$ cat src/rtl/ds_scan_latch_if.sv
// rtl/ds_scan_latch_if.sv - result/display bus between counter chain, scan latch and display driver
interface ds_scan_latch_if;
  logic       EOC;
  logic       DU;
  logic       HALF;
  logic [3:0] D3;
  logic [3:0] D2;
  logic [3:0] D1;
  logic       POL;
  logic       OVR;
  logic [3:0] Q;
  logic [3:0] DS;
  logic       OR_N;
  logic       DSYNC;

  modport master (
    output EOC, DU, HALF, D3, D2, D1, POL, OVR,
    input  Q, DS, OR_N, DSYNC
  );

  modport slave (
    input  EOC, DU, HALF, D3, D2, D1, POL, OVR,
    output Q, DS, OR_N, DSYNC
  );
endinterface

$ cat src/rtl/ds_scan_latch.sv
// rtl/ds_scan_latch.sv - latches the 3.5-digit result at EOC and scans it MSD-first onto Q with DS strobes
module ds_scan_latch #(
  parameter int DIG_W = 18,
  parameter int GAP   = 2
) (
  input  logic          CP,
  input  logic          RST,
  ds_scan_latch_if.slave bus
);

  localparam int SLOT_N = GAP + DIG_W;
  localparam int SLOT_W = (SLOT_N > 1) ? $clog2(SLOT_N) : 1;
  localparam logic [SLOT_W-1:0] SLOT_LAST = SLOT_W'(SLOT_N - 1);
  localparam logic [SLOT_W-1:0] SLOT_GAP  = SLOT_W'(GAP);

  logic       half_q, half_d;
  logic [3:0] d3_q, d3_d;
  logic [3:0] d2_q, d2_d;
  logic [3:0] d1_q, d1_d;
  logic       pol_q, pol_d;
  logic       ovr_q, ovr_d;

  logic [SLOT_W-1:0] slot_q, slot_d;
  logic [1:0]        digit_q, digit_d;

  logic [3:0] q_q, q_d;
  logic [3:0] ds_q, ds_d;
  logic       or_n_q, or_n_d;
  logic       dsync_q, dsync_d;

  logic nib_ok;
  logic ur;
  logic active;

  always_comb begin
    half_d = half_q;
    d3_d   = d3_q;
    d2_d   = d2_q;
    d1_d   = d1_q;
    pol_d  = pol_q;
    ovr_d  = ovr_q;
    if (bus.EOC && bus.DU) begin
      half_d = bus.HALF;
      d3_d   = bus.D3;
      d2_d   = bus.D2;
      d1_d   = bus.D1;
      pol_d  = bus.POL;
      ovr_d  = bus.OVR;
    end
  end

  // value < 180 with HALF=0 reduces to D3==0, or D3==1 with D2<=7 (D1 is at most 9 here)
  always_comb begin
    nib_ok = (d3_q <= 4'd9) && (d2_q <= 4'd9) && (d1_q <= 4'd9);
    ur     = nib_ok && !half_q &&
             ((d3_q == 4'd0) || ((d3_q == 4'd1) && (d2_q <= 4'd7)));
  end

  always_comb begin
    slot_d  = slot_q + SLOT_W'(1);
    digit_d = digit_q;
    if (slot_q == SLOT_LAST) begin
      slot_d  = '0;
      digit_d = digit_q + 2'd1;
    end
  end

  // outputs are derived from the pre-edge slot/digit and latch so a capture shows one edge later
  always_comb begin
    active  = (slot_q >= SLOT_GAP);
    ds_d    = 4'b0000;
    q_d     = 4'b0000;
    dsync_d = 1'b0;
    or_n_d  = ~ovr_q;
    if (active) begin
      ds_d    = 4'b1000 >> digit_q;
      dsync_d = (digit_q == 2'd0) && (slot_q == SLOT_GAP);
      case (digit_q)
        2'd0:    q_d = {half_q, pol_q, 1'b0, ovr_q | ur};
        2'd1:    q_d = d3_q;
        2'd2:    q_d = d2_q;
        default: q_d = d1_q;
      endcase
    end
  end

  always_ff @(posedge CP) begin
    if (RST) begin
      half_q  <= 1'b0;
      d3_q    <= 4'd0;
      d2_q    <= 4'd0;
      d1_q    <= 4'd0;
      pol_q   <= 1'b0;
      ovr_q   <= 1'b0;
      slot_q  <= '0;
      digit_q <= 2'd0;
      q_q     <= 4'b0000;
      ds_q    <= 4'b0000;
      or_n_q  <= 1'b1;
      dsync_q <= 1'b0;
    end else begin
      half_q  <= half_d;
      d3_q    <= d3_d;
      d2_q    <= d2_d;
      d1_q    <= d1_d;
      pol_q   <= pol_d;
      ovr_q   <= ovr_d;
      slot_q  <= slot_d;
      digit_q <= digit_d;
      q_q     <= q_d;
      ds_q    <= ds_d;
      or_n_q  <= or_n_d;
      dsync_q <= dsync_d;
    end
  end

  assign bus.Q     = q_q;
  assign bus.DS    = ds_q;
  assign bus.OR_N  = or_n_q;
  assign bus.DSYNC = dsync_q;

endmodule

$ cat src/flat_wrapper.sv
// flat-port wrapper written by rule: the top's interface ports become plain ports
module ds_scan_latch_flat 
#(
  parameter int DIG_W = 18,
  parameter int GAP   = 2
)
  (CP, RST, bus_EOC, bus_DU, bus_HALF, bus_D3, bus_D2, bus_D1, bus_POL, bus_OVR, bus_Q, bus_DS, bus_OR_N, bus_DSYNC);
  ds_scan_latch_if bus_i ();
  input  logic CP;
  input  logic RST;
  input wire logic [$bits(bus_i.EOC)-1:0] bus_EOC;
  input wire logic [$bits(bus_i.DU)-1:0] bus_DU;
  input wire logic [$bits(bus_i.HALF)-1:0] bus_HALF;
  input wire logic [$bits(bus_i.D3)-1:0] bus_D3;
  input wire logic [$bits(bus_i.D2)-1:0] bus_D2;
  input wire logic [$bits(bus_i.D1)-1:0] bus_D1;
  input wire logic [$bits(bus_i.POL)-1:0] bus_POL;
  input wire logic [$bits(bus_i.OVR)-1:0] bus_OVR;
  output wire logic [$bits(bus_i.Q)-1:0] bus_Q;
  output wire logic [$bits(bus_i.DS)-1:0] bus_DS;
  output wire logic [$bits(bus_i.OR_N)-1:0] bus_OR_N;
  output wire logic [$bits(bus_i.DSYNC)-1:0] bus_DSYNC;
  assign bus_i.EOC = bus_EOC;
  assign bus_i.DU = bus_DU;
  assign bus_i.HALF = bus_HALF;
  assign bus_i.D3 = bus_D3;
  assign bus_i.D2 = bus_D2;
  assign bus_i.D1 = bus_D1;
  assign bus_i.POL = bus_POL;
  assign bus_i.OVR = bus_OVR;
  assign bus_Q = bus_i.Q;
  assign bus_DS = bus_i.DS;
  assign bus_OR_N = bus_i.OR_N;
  assign bus_DSYNC = bus_i.DSYNC;
  ds_scan_latch #(.DIG_W(DIG_W), .GAP(GAP)) u_core (.CP(CP), .RST(RST), .bus(bus_i));
endmodule
$ cat config.mk
export PLATFORM = ihp-sg13g2
export DESIGN_NAME = ds_scan_latch_flat
export DESIGN_NICKNAME = d
export VERILOG_FILES = /design/src/rtl/ds_scan_latch_if.sv /design/src/rtl/ds_scan_latch.sv /design/src/flat_wrapper.sv
export SDC_FILE = /design/constraint.sdc
export NUM_CORES = 1
export LEC_CHECK = 0
export ABC_AREA = 1
export BUFFER_PORTS_ARGS = -buffer_cell sg13g2_buf_4
export CORE_MARGIN = 25
export CORE_UTILIZATION = 46
export CTS_CLUSTER_SIZE = 6
export DETAILED_ROUTE_END_ITERATION = 8
export GPL_ROUTABILITY_DRIVEN = 0
export PLACE_DENSITY = 0.72
export RECOVER_POWER = 50
export SYNTH_ARGS = -nofsm -noshare
export SYNTH_HDL_FRONTEND = slang
export SYNTH_SLANG_ARGS = --single-unit
$ cat constraint.sdc
create_clock -name CP -period 0.8 [get_ports CP]
set_input_delay 0.08 -clock CP [delete_from_list [all_inputs] [get_ports CP]]
set_output_delay 0.08 -clock CP [all_outputs]
set_load 0.005 [all_outputs]
==> results.cfg, run 1 <==
[status]
outcome = finished, violations left
violations = setup timing

[setup_path]
critPathMaxFanout = 4
critPathMaxStageDelay_ns = 0.20
critPathLaunch = u_core.slot_q[0]$_SDFF_PP0_
start_kind = flip-flop
critical_path_class = flip-flop to flip-flop
worst-r2r-cell-count = 6
arrival_ns = 0.92
crit_required_ns = 0.90
r2r-start = u_core.slot_q[0]$_SDFF_PP0_
worstPathCellList = nand2_2, inv_2, nand3_1, buf_1, buf_2, a21oi_1
slowest_stage = dfrbpq_2
endpoint_kind = flip-flop

[yosys]
synthCells = 154
yosys_warnings = 1
synth_seq_cells = 32
netlist_area_sq_mm = 0.00255
syn_area_per_cell_sq_um = 16.6
ys_seq_area_share_pct = 61.4
synth_cell_type_count = 20

[floorplanning]
coreArea_sq_mm = 0.00531
ios = 29
nWellTaps = 0
fp.dieW_um = 124
fp.dieH_um = 124
dieArea_sq_mm = 0.0155
rows = 19
start_util_pct = 48.1

[timing]
setup_viol = 2
finalHoldViolCount = 0
max_freq_mhz = 1220
relSlewSlack_pct = 93.3
rsz0062_at_grt = true
fin_crit_ns = 0.819
tightest_slew_ns = 0.169
setup_slack_ns = -0.0189
fanout_violations = 0
drv_slew = 0
fin_crit_sh_pct = 102
final.setup_skew_ns = 0.00384

[global_route]
grtUsagemetal2_pct = 12.0
use_metal4_pct = 0.326
metal3_usage_pct = 6.86
first_global_vias = 1282
antenna_found_initial = 0
overflow = 0
grt_first_pass_wirelength_um = 7710
grt.total_usage_pct = 4.63
grt_max_degree = 9
grt-busiest-layer = Metal2

[detailed_routing]
dr.pass1.iters = 4
vias = 1235
wire_per_inst_um = 21.2
drtAntennaViolNets = 0
routed_via_density = 5.02
remaining_drc_errors = 0
wirelength_um = 5210
drt_iter0_drc = 82

[cts]
cts-root-buf = buf_4
cts_tree = done
clk_latency_ns = 0.22
clkSlewWorstSetupHoldPaths_ns = 0.04
cts.sinks = 32
cts_made_buffers = 9
cts_buffer_depth = 2
htreeDepth = 3

[layout]
n_fill_cell = 258
fin_util_pct = 68.0
final_nets = 267
synthToLayoutAreaGrowth_pct = 41.5
seqCellArea_sq_mm = 0.00157
design_area_sq_mm = 0.00361
antennaDiodeCount = 0
drive_above_1_share_pct = 28.0
multi_input_area_sq_um = 894
fin_cells = 246

[power]
leakage_nw = 128
peakVddDrop_mv = 5.71
total_power_w = 0.00327
power_density_mw_per_mm2 = 906

[hold_path]
hold_start = bus_D3[1]
hold_class = primary input to flip-flop
whs_path_depth = 3

[job]
drv_cap = 0

[place]
dp.cells = 220
hpwl_um = 3850
portBuffers = 28
placed_area_sq_mm = 0.00323
where the power goes:
| group | switching, W | internal, W | total (W) |
|---|---|---|---|
| sequential | 0.0000291 | 0.00224 | 0.00227 |
| combinational | 0.000124 | 0.000121 | 0.000246 |
| clock | 0.000347 | 0.000410 | 0.000757 |
flip-flops by register name, summed over array words and instances, names as in the netlist:
| signal | cells |
|---|---|
| u_core.pol_q | 1 |
| u_core.d3_q | 4 |
| u_core.d2_q | 4 |
| u_core.half_q | 1 |
| u_core.bus.DS | 4 |
| u_core.slot_q | 5 |
| u_core.bus.Q | 4 |
| u_core.bus.OR_N | 1 |
| u_core.ovr_q | 1 |
| u_core.digit_q | 2 |
| u_core.bus.DSYNC | 1 |
| u_core.d1_q | 4 |
what timing repair did:
| action | 4_1_cts | 5_1_grt |
|---|---|---|
| resized for setup | 5 | 23 |
| pin swaps | 0 | 7 |
| setup buffers | 1 | 15 |
| hold buffers | 1 | 0 |
| hold endpoints to repair | 1 | 0 |
| setup endpoints to repair | 5 | 12 |
area by class of cell:
| class | count | area share [%] |
|---|---|---|
| clock buffer | 9 | 3.62 |
| inverter | 23 | 3.67 |
| multi-input combinational | 93 | 24.8 |
| sequential | 32 | 43.6 |
| tie | 32 | 6.43 |
| timing repair buffer | 57 | 17.9 |
critical path, delay by kind of cell, from the launching register on:
family | cells | cell delay (ns)
buffers and inverters | 3 | 0.23
DFF | 1 | 0.20
and+or+nand+nor | 2 | 0.19
AOI/OAI and AO/OA | 1 | 0.07
final timing paths:
kind | end | slack, ns
max reg2reg | u_core.digit_q[0]$_SDFFE_PP0P_ | -0.02
min | u_core.d3_q[1]$_SDFFE_PP0P_ | 0.06
max | u_core.digit_q[0]$_SDFFE_PP0P_ | -0.02
min reg2reg | u_core.bus.OR_N$_SDFF_PP1_ | 0.27
per-stage QoR:
stage	setup TNS [ns]	setup WS, ns	hold WS [ns]
2_1_floorplan	0	0.0695	0.139
3_3_place_gp	0	0.0546	0.217
3_5_place_dp	-0.121	-0.0653	0.222
4_1_cts	0	0.00998	0.0585
5_1_grt	-0.630	-0.0810	0.0559
6_report	-0.0264	-0.0189	0.0630
per-layer routing:
metal | routed length, um | vias to the layer above
Metal1 | - | 675
Metal5 | 0 | -
Metal4 | 241 | 0
Metal3 | 2170 | 32
Metal2 | 2790 | 528
Yosys cell counts:
cell type,count,area share [%]
a21oi_1,20,7.1
a22oi_1,5,2.1
buf_1,3,0.85
buf_2,1,0.36
buf_4,1,0.57
dfrbpq_1,32,61
inv_1,22,4.7
inv_2,1,0.28
nand2_1,16,4.5
nand2_2,3,1.3
nand2b_1,2,0.71
nand3_1,2,0.71
nand3b_1,1,0.50
nor2_1,17,4.8
nor2_2,1,0.43
nor2b_1,4,1.4
nor3_1,4,1.4
nor4_1,1,0.43
o21ai_1,17,6.0
tiehi,1,0.28
kinds of logic after synthesis:
group                  count (synthesis)  synth area share [%]
AND/OR/NAND/NOR                       51                  16.3
AO/OA/AOI/OAI                         42                  15.3
flip-flops                            32                  61.4
buffers and inverters                 28                  6.75
other                                  1                 0.284
layout by cell type, fill, tap and decap left out, drive strengths merged:
cell type and n:
dfrbpq 32, inv 23, nor4 1, nor3 4, a22oi 5, nor2 18, nand3b 1, dlygate4sd2 1
nand2b 2, nor2b 4, tiehi 32, dlygate4sd3 1, buf 64, a21oi 20, nand3 2, o21ai 17
nand2 19
Power figures use the tool's default switching activity.
==> run 2: changes to the inputs <==
Settings changed: SETUP_SLACK_MARGIN set to 0.4.
==> run 2 against run 1 <==
Net effect: the flow now finishes without violations; clock skew about the same; sequential power is essentially flat; largest power group unchanged; critical path depth down 2; largest cell class unchanged.
==> results.cfg, run 2 (synthesis gave the netlist of run 1 again) <==
[place]
portBuffers = 28
hpwl_um = 3640
dp.cells = 218

[floorplanning]
coreArea_sq_mm = 0.00531
nWellTaps = 0
start_util_pct = 48.1
fp.dieW_um = 124
rows = 19
fp.dieH_um = 124
dieArea_sq_mm = 0.0155
ios = 29

[global_route]
grt-busiest-layer = Metal2
grt_first_pass_wirelength_um = 8160
grtUsagemetal2_pct = 12.6
overflow = 0
metal3_usage_pct = 7.20
first_global_vias = 1284
grt.total_usage_pct = 4.83
grt_max_degree = 9
antenna_found_initial = 0
use_metal4_pct = 0.148

[hold_path]
hold_class = primary input to flip-flop

[power]
p_switching_w = 0.000544
leakage_nw = 116
p_sw_share_pct = 15.8
power_density_mw_per_mm2 = 874
pwr-share-comb_pct = 8.3
intPower_w = 0.00290
total_power_w = 0.00344
pwr-share-clk_pct = 25.1
peakVddDrop_mv = 6.87
power_frac_seq_pct = 66.6

[layout]
final_common_cell = tiehi
final_nets = 270
multi_input_area_sq_um = 969
layout_common_cells = tiehi, buf_1, buf_4
top_register = u_core.slot_q
seqCellArea_sq_mm = 0.00160
drive_above_1_share_pct = 47.1
largest_register_ffs = 5
fin_cells = 255
synthToLayoutAreaGrowth_pct = 54.2
antennaDiodeCount = 0
n_fill_cell = 242

[setup_path]
crit_required_ns = 0.89
worst-r2r-cell-count = 4
critPathLaunch = u_core.slot_q[2]$_SDFF_PP0_
r2r-start = u_core.slot_q[2]$_SDFF_PP0_
critPathMaxFanout = 4
rrSetupSlack_ns = 0.02
start_kind = flip-flop
endpoint_kind = flip-flop
regToRegEndpoint = u_core.digit_q[0]$_SDFFE_PP0P_
critical_path_class = flip-flop to flip-flop
arrival_ns = 0.87
crit_path_end = u_core.digit_q[0]$_SDFFE_PP0P_

[timing]
tightest_slew_ns = 0.213
fin_crit_sh_pct = 97.1
fanout_violations = 0
fin_crit_ns = 0.776
final.setup_skew_ns = 0.00348
setup_tns_ns = 0
rsz0062_at_grt = true
drv_slew = 0
finalHoldViolCount = 0
relSlewSlack_pct = 91.5
max_freq_mhz = 1290
setup_viol = 0

[detailed_routing]
wire_per_inst_um = 20.4
routed_via_density = 4.95
wl_metal4_um = 117
drt_iter0_drc = 77
wl_metal3_um = 2110
drtAntennaViolNets = 0
remaining_drc_errors = 0
vias = 1262
dr.pass1.iters = 4
wirelength_um = 5200
wl_metal2_um = 2970

[cts]
clkSlewWorstSetupHoldPaths_ns = 0.04
cts_tree = done
cts.sinks = 32
postCtsHoldBufs = 0
cts-root-buf = buf_4
htreeDepth = 3
clk_latency_ns = 0.22
cts_buffer_depth = 2
cts_made_buffers = 9

[status]
outcome = complete, no violations

[job]
drv_cap = 0
[run 2: cell types whose count changed in the layout (fill, tap and decap cells not counted), moves of 3 or more]
cell / change
inv_4: +3
a21oi_2: +15
inv_2: +12
buf_2: +3
dfrbpq_2: +16
buf_8: +12
inv_1: -16
a21oi_1: -15
buf_1: +7
dfrbpq_1: -16
buf_4: -11
[run 2: worst min-delay path by stage]
stage,startpoint,end,slack (ns),cells past startpoint
after CTS,RST,u_core.slot_q[1]$_SDFF_PP0_,0.01,2
final,RST,u_core.slot_q[1]$_SDFF_PP0_,0.03,2
after global routing,RST,u_core.slot_q[1]$_SDFF_PP0_,0.02,2
after detailed placement,RST,u_core.slot_q[1]$_SDFF_PP0_,0.24,2
after floorplan,RST,u_core.slot_q[1]$_SDFF_PP0_,0.14,1
after global placement,RST,u_core.slot_q[1]$_SDFF_PP0_,0.24,2
[run 2: critical path, stage by stage (launching register included)]
cell	delay [ns]
dfrbpq_2	0.20
nor2_2	0.08
nand3_1	0.19
buf_1	0.12
a21oi_1	0.07
[run 2: power groups by stage]
stage	Clock (W)	Sequential (W)	Combinational, W
final	0.000864	0.00229	0.000285
after global routing	0.000972	0.00230	0.000315
after CTS	0.000885	0.00229	0.000240
after detailed placement	0	0.00230	0.000205
after global placement	0	0.00229	0.000198
after floorplan	0	0.00229	0.000136
[run 2: final cells by class]
cell class	instances	area share (%)
clock buffers	15	4.42
inverters	23	4.65
tie cells	32	5.90
flip-flops and latches	32	40.7
multi-input cells	93	24.6
repair buffers	60	19.7
[run 2: what timing repair did]
action                     CTS  global route
cloned                       0             0
setup buffers               14             8
setup endpoints to repair   41            41
pin swaps                   15            15
resized for setup           38            58
[run 2: routing by layer]
metal	vias to the layer above	part of all wire (%)
Metal1	691	-
Metal2	545	57
Metal3	26	41
Metal4	0	2.3
Metal5	-	0
[run 2: through the flow]
step | area, sq um | setup slack (ns) | util (%) | hold WS [ns]
after floorplan | 2920 | 0.0827 | - | 0.139
after global placement | 3270 | 0.0656 | 61.7 | 0.242
after detailed placement | 3270 | 0.0378 | 61.7 | 0.244
after CTS | 3680 | 0.0553 | 69.3 | 0.0126
after global routing | 3940 | -0.0268 | 74.2 | 0.0196
final | 3940 | 0.0235 | 74.2 | 0.0320
==> run 3: changes to the inputs <==
Settings changed: CORE_UTILIZATION 46 to 54, PLACE_DENSITY 0.72 to 0.82.
==> run 3 against run 2 <==
Net effect: the run now ends with setup timing unresolved; first-iteration DRC count increased by 82%; final area decreased by 4.1%; core utilization grew 12 points; global-route usage up 0.094 points; critical path type unchanged; critical endpoint is now u_core.bus.Q[0]$_SDFF_PP0_; largest cell class unchanged; highest routed layer is now Metal5.
==> results.cfg, run 3 (synthesis gave the netlist of run 1 again) <==
[status]
outcome = finished, violations left
violations = setup timing

[detailed_routing]
routed_via_density = 5.41
vias = 1390
drtAntennaViolNets = 0
wirelength_um = 6010
dr.pass1.iters = 4
drt_iter0_drc = 140
wire_per_inst_um = 23.4
remaining_drc_errors = 0

[setup_path]
worstPathCellList = nor2_2, nand3b_1, nand2_2, nand2b_1, nand2_2
critical_path_class = flip-flop to flip-flop
regToRegEndpoint = u_core.bus.Q[0]$_SDFF_PP0_
crit_required_ns = 0.92
crit_path_end = u_core.bus.Q[0]$_SDFF_PP0_
endpoint_kind = flip-flop
rrSetupSlack_ns = -0.004
arrival_ns = 0.92
critPathMaxFanout = 8
critPathLaunch = u_core.slot_q[3]$_SDFF_PP0_
worst-r2r-cell-count = 5
slowest_stage = dfrbpq_2
r2r-start = u_core.slot_q[3]$_SDFF_PP0_
start_kind = flip-flop
critPathMaxStageDelay_ns = 0.21
crit_top_cell = nand2_2

[floorplanning]
start_util_pct = 58.3
ios = 29
fp.dieH_um = 119
fp.dieW_um = 119
rows = 17
coreArea_sq_mm = 0.00438
nWellTaps = 0
dieArea_sq_mm = 0.0141

[hold_path]
hold_class = primary input to flip-flop

[global_route]
first_global_vias = 1235
overflow = 0
antenna_found_initial = 0
grt_first_pass_wirelength_um = 7510
grt_max_degree = 9
grt.total_usage_pct = 4.93

[timing]
tightest_slew_ns = 0.170
drv_slew = 0
fanout_violations = 0
max_freq_mhz = 1240
setup_slack_ns = -0.00369
setup_tns_ns = -0.00369
setup_viol = 1
fin_crit_sh_pct = 100
fin_crit_ns = 0.804
final.setup_skew_ns = 0.0144
relSlewSlack_pct = 93.2
rsz0062_at_grt = true
finalHoldViolCount = 0

[cts]
htreeDepth = 3
cts_buffer_depth = 2
cts.sinks = 32
postCtsHoldBufs = 0
cts-root-buf = buf_2
clk_latency_ns = 0.24
cts_tree = done
clkSlewWorstSetupHoldPaths_ns = 0.07
cts_made_buffers = 9

[layout]
largest_register_ffs = 5
antennaDiodeCount = 0
synthToLayoutAreaGrowth_pct = 47.9
layout_common_cells = tiehi, buf_1, buf_4
top_register = u_core.slot_q
design_area_sq_mm = 0.00378
drive_above_1_share_pct = 39.3
final_common_cell = tiehi
seqCellArea_sq_mm = 0.00158
final_nets = 271
multi_input_area_sq_um = 943
n_fill_cell = 157

[place]
portBuffers = 28
hpwl_um = 3370
placed_area_sq_mm = 0.00324

[power]
power_density_mw_per_mm2 = 859
leakage_nw = 66.7
peakVddDrop_mv = 13.0

[job]
drv_cap = 0
==> run 3: report_power, final <==
| group | internal (W) | switching [W] |
|---|---|---|
| registers | 0.00223 | 0.0000333 |
| logic | 0.000130 | 0.000153 |
| clock network | 0.000318 | 0.000375 |
==> run 3: cell type report <==
class / count / share of cell area [%]
Sequential cell: 32 / 41.9
Multi-Input combinational cell: 93 / 25.0
Timing Repair Buffer: 61 / 18.8
Tie cell: 32 / 6.15
Inverter: 23 / 4.66
Clock buffer: 16 / 3.51
==> run 3: worst min-delay path by stage <==
stage | cells past startpoint | end | start
finish | 2 | u_core.slot_q[1]$_SDFF_PP0_ | RST
global route | 2 | u_core.slot_q[1]$_SDFF_PP0_ | RST
CTS | 2 | u_core.slot_q[1]$_SDFF_PP0_ | RST
detailed placement | 2 | u_core.slot_q[1]$_SDFF_PP0_ | RST
global placement | 2 | u_core.slot_q[1]$_SDFF_PP0_ | RST
floorplan | 1 | u_core.slot_q[1]$_SDFF_PP0_ | RST
==> run 3: per-layer routing <==
layer   vias up  global-route usage, %  routed length [um]
Metal5        -                      0                  10
Metal3       55                   7.50                2480
Metal1      692                      -                   -
Metal4        2                      0                 361
Metal2      641                   12.8                3160
==> run 3: timing repair <==
item | CTS | global route
hold endpoints to repair | 0 | 1
cloned | 0 | 0
resized for setup | 29 | 44
pin swaps | 11 | 13
endpoints found under the setup margin | 41 | 41
setup buffers | 11 | 14
==> run 3: through the flow <==
stage / power, W / hold slack, ns / setup WS [ns] / util (%) / std cells
final: 0.00324 / 0.0251 / -0.00369 / 86.2 / 257
after floorplan: 0.00242 / 0.139 / 0.0827 / - / 185
after global routing: 0.00335 / 0.00939 / -0.0715 / 86.2 / 257
after global placement: 0.00249 / 0.247 / 0.0753 / 74.1 / 216
after CTS: 0.00318 / 0.00528 / 0.0440 / 80.9 / 243
after detailed placement: 0.00249 / 0.252 / 0.0195 / 74.1 / 216
==> run 3: worst max-delay path, delay by kind of cell, from the launching register on <==
| kind | cells | cell delay (ns) |
|---|---|---|
| flip-flops | 1 | 0.21 |
| AND/OR/NAND/NOR | 5 | 0.49 |
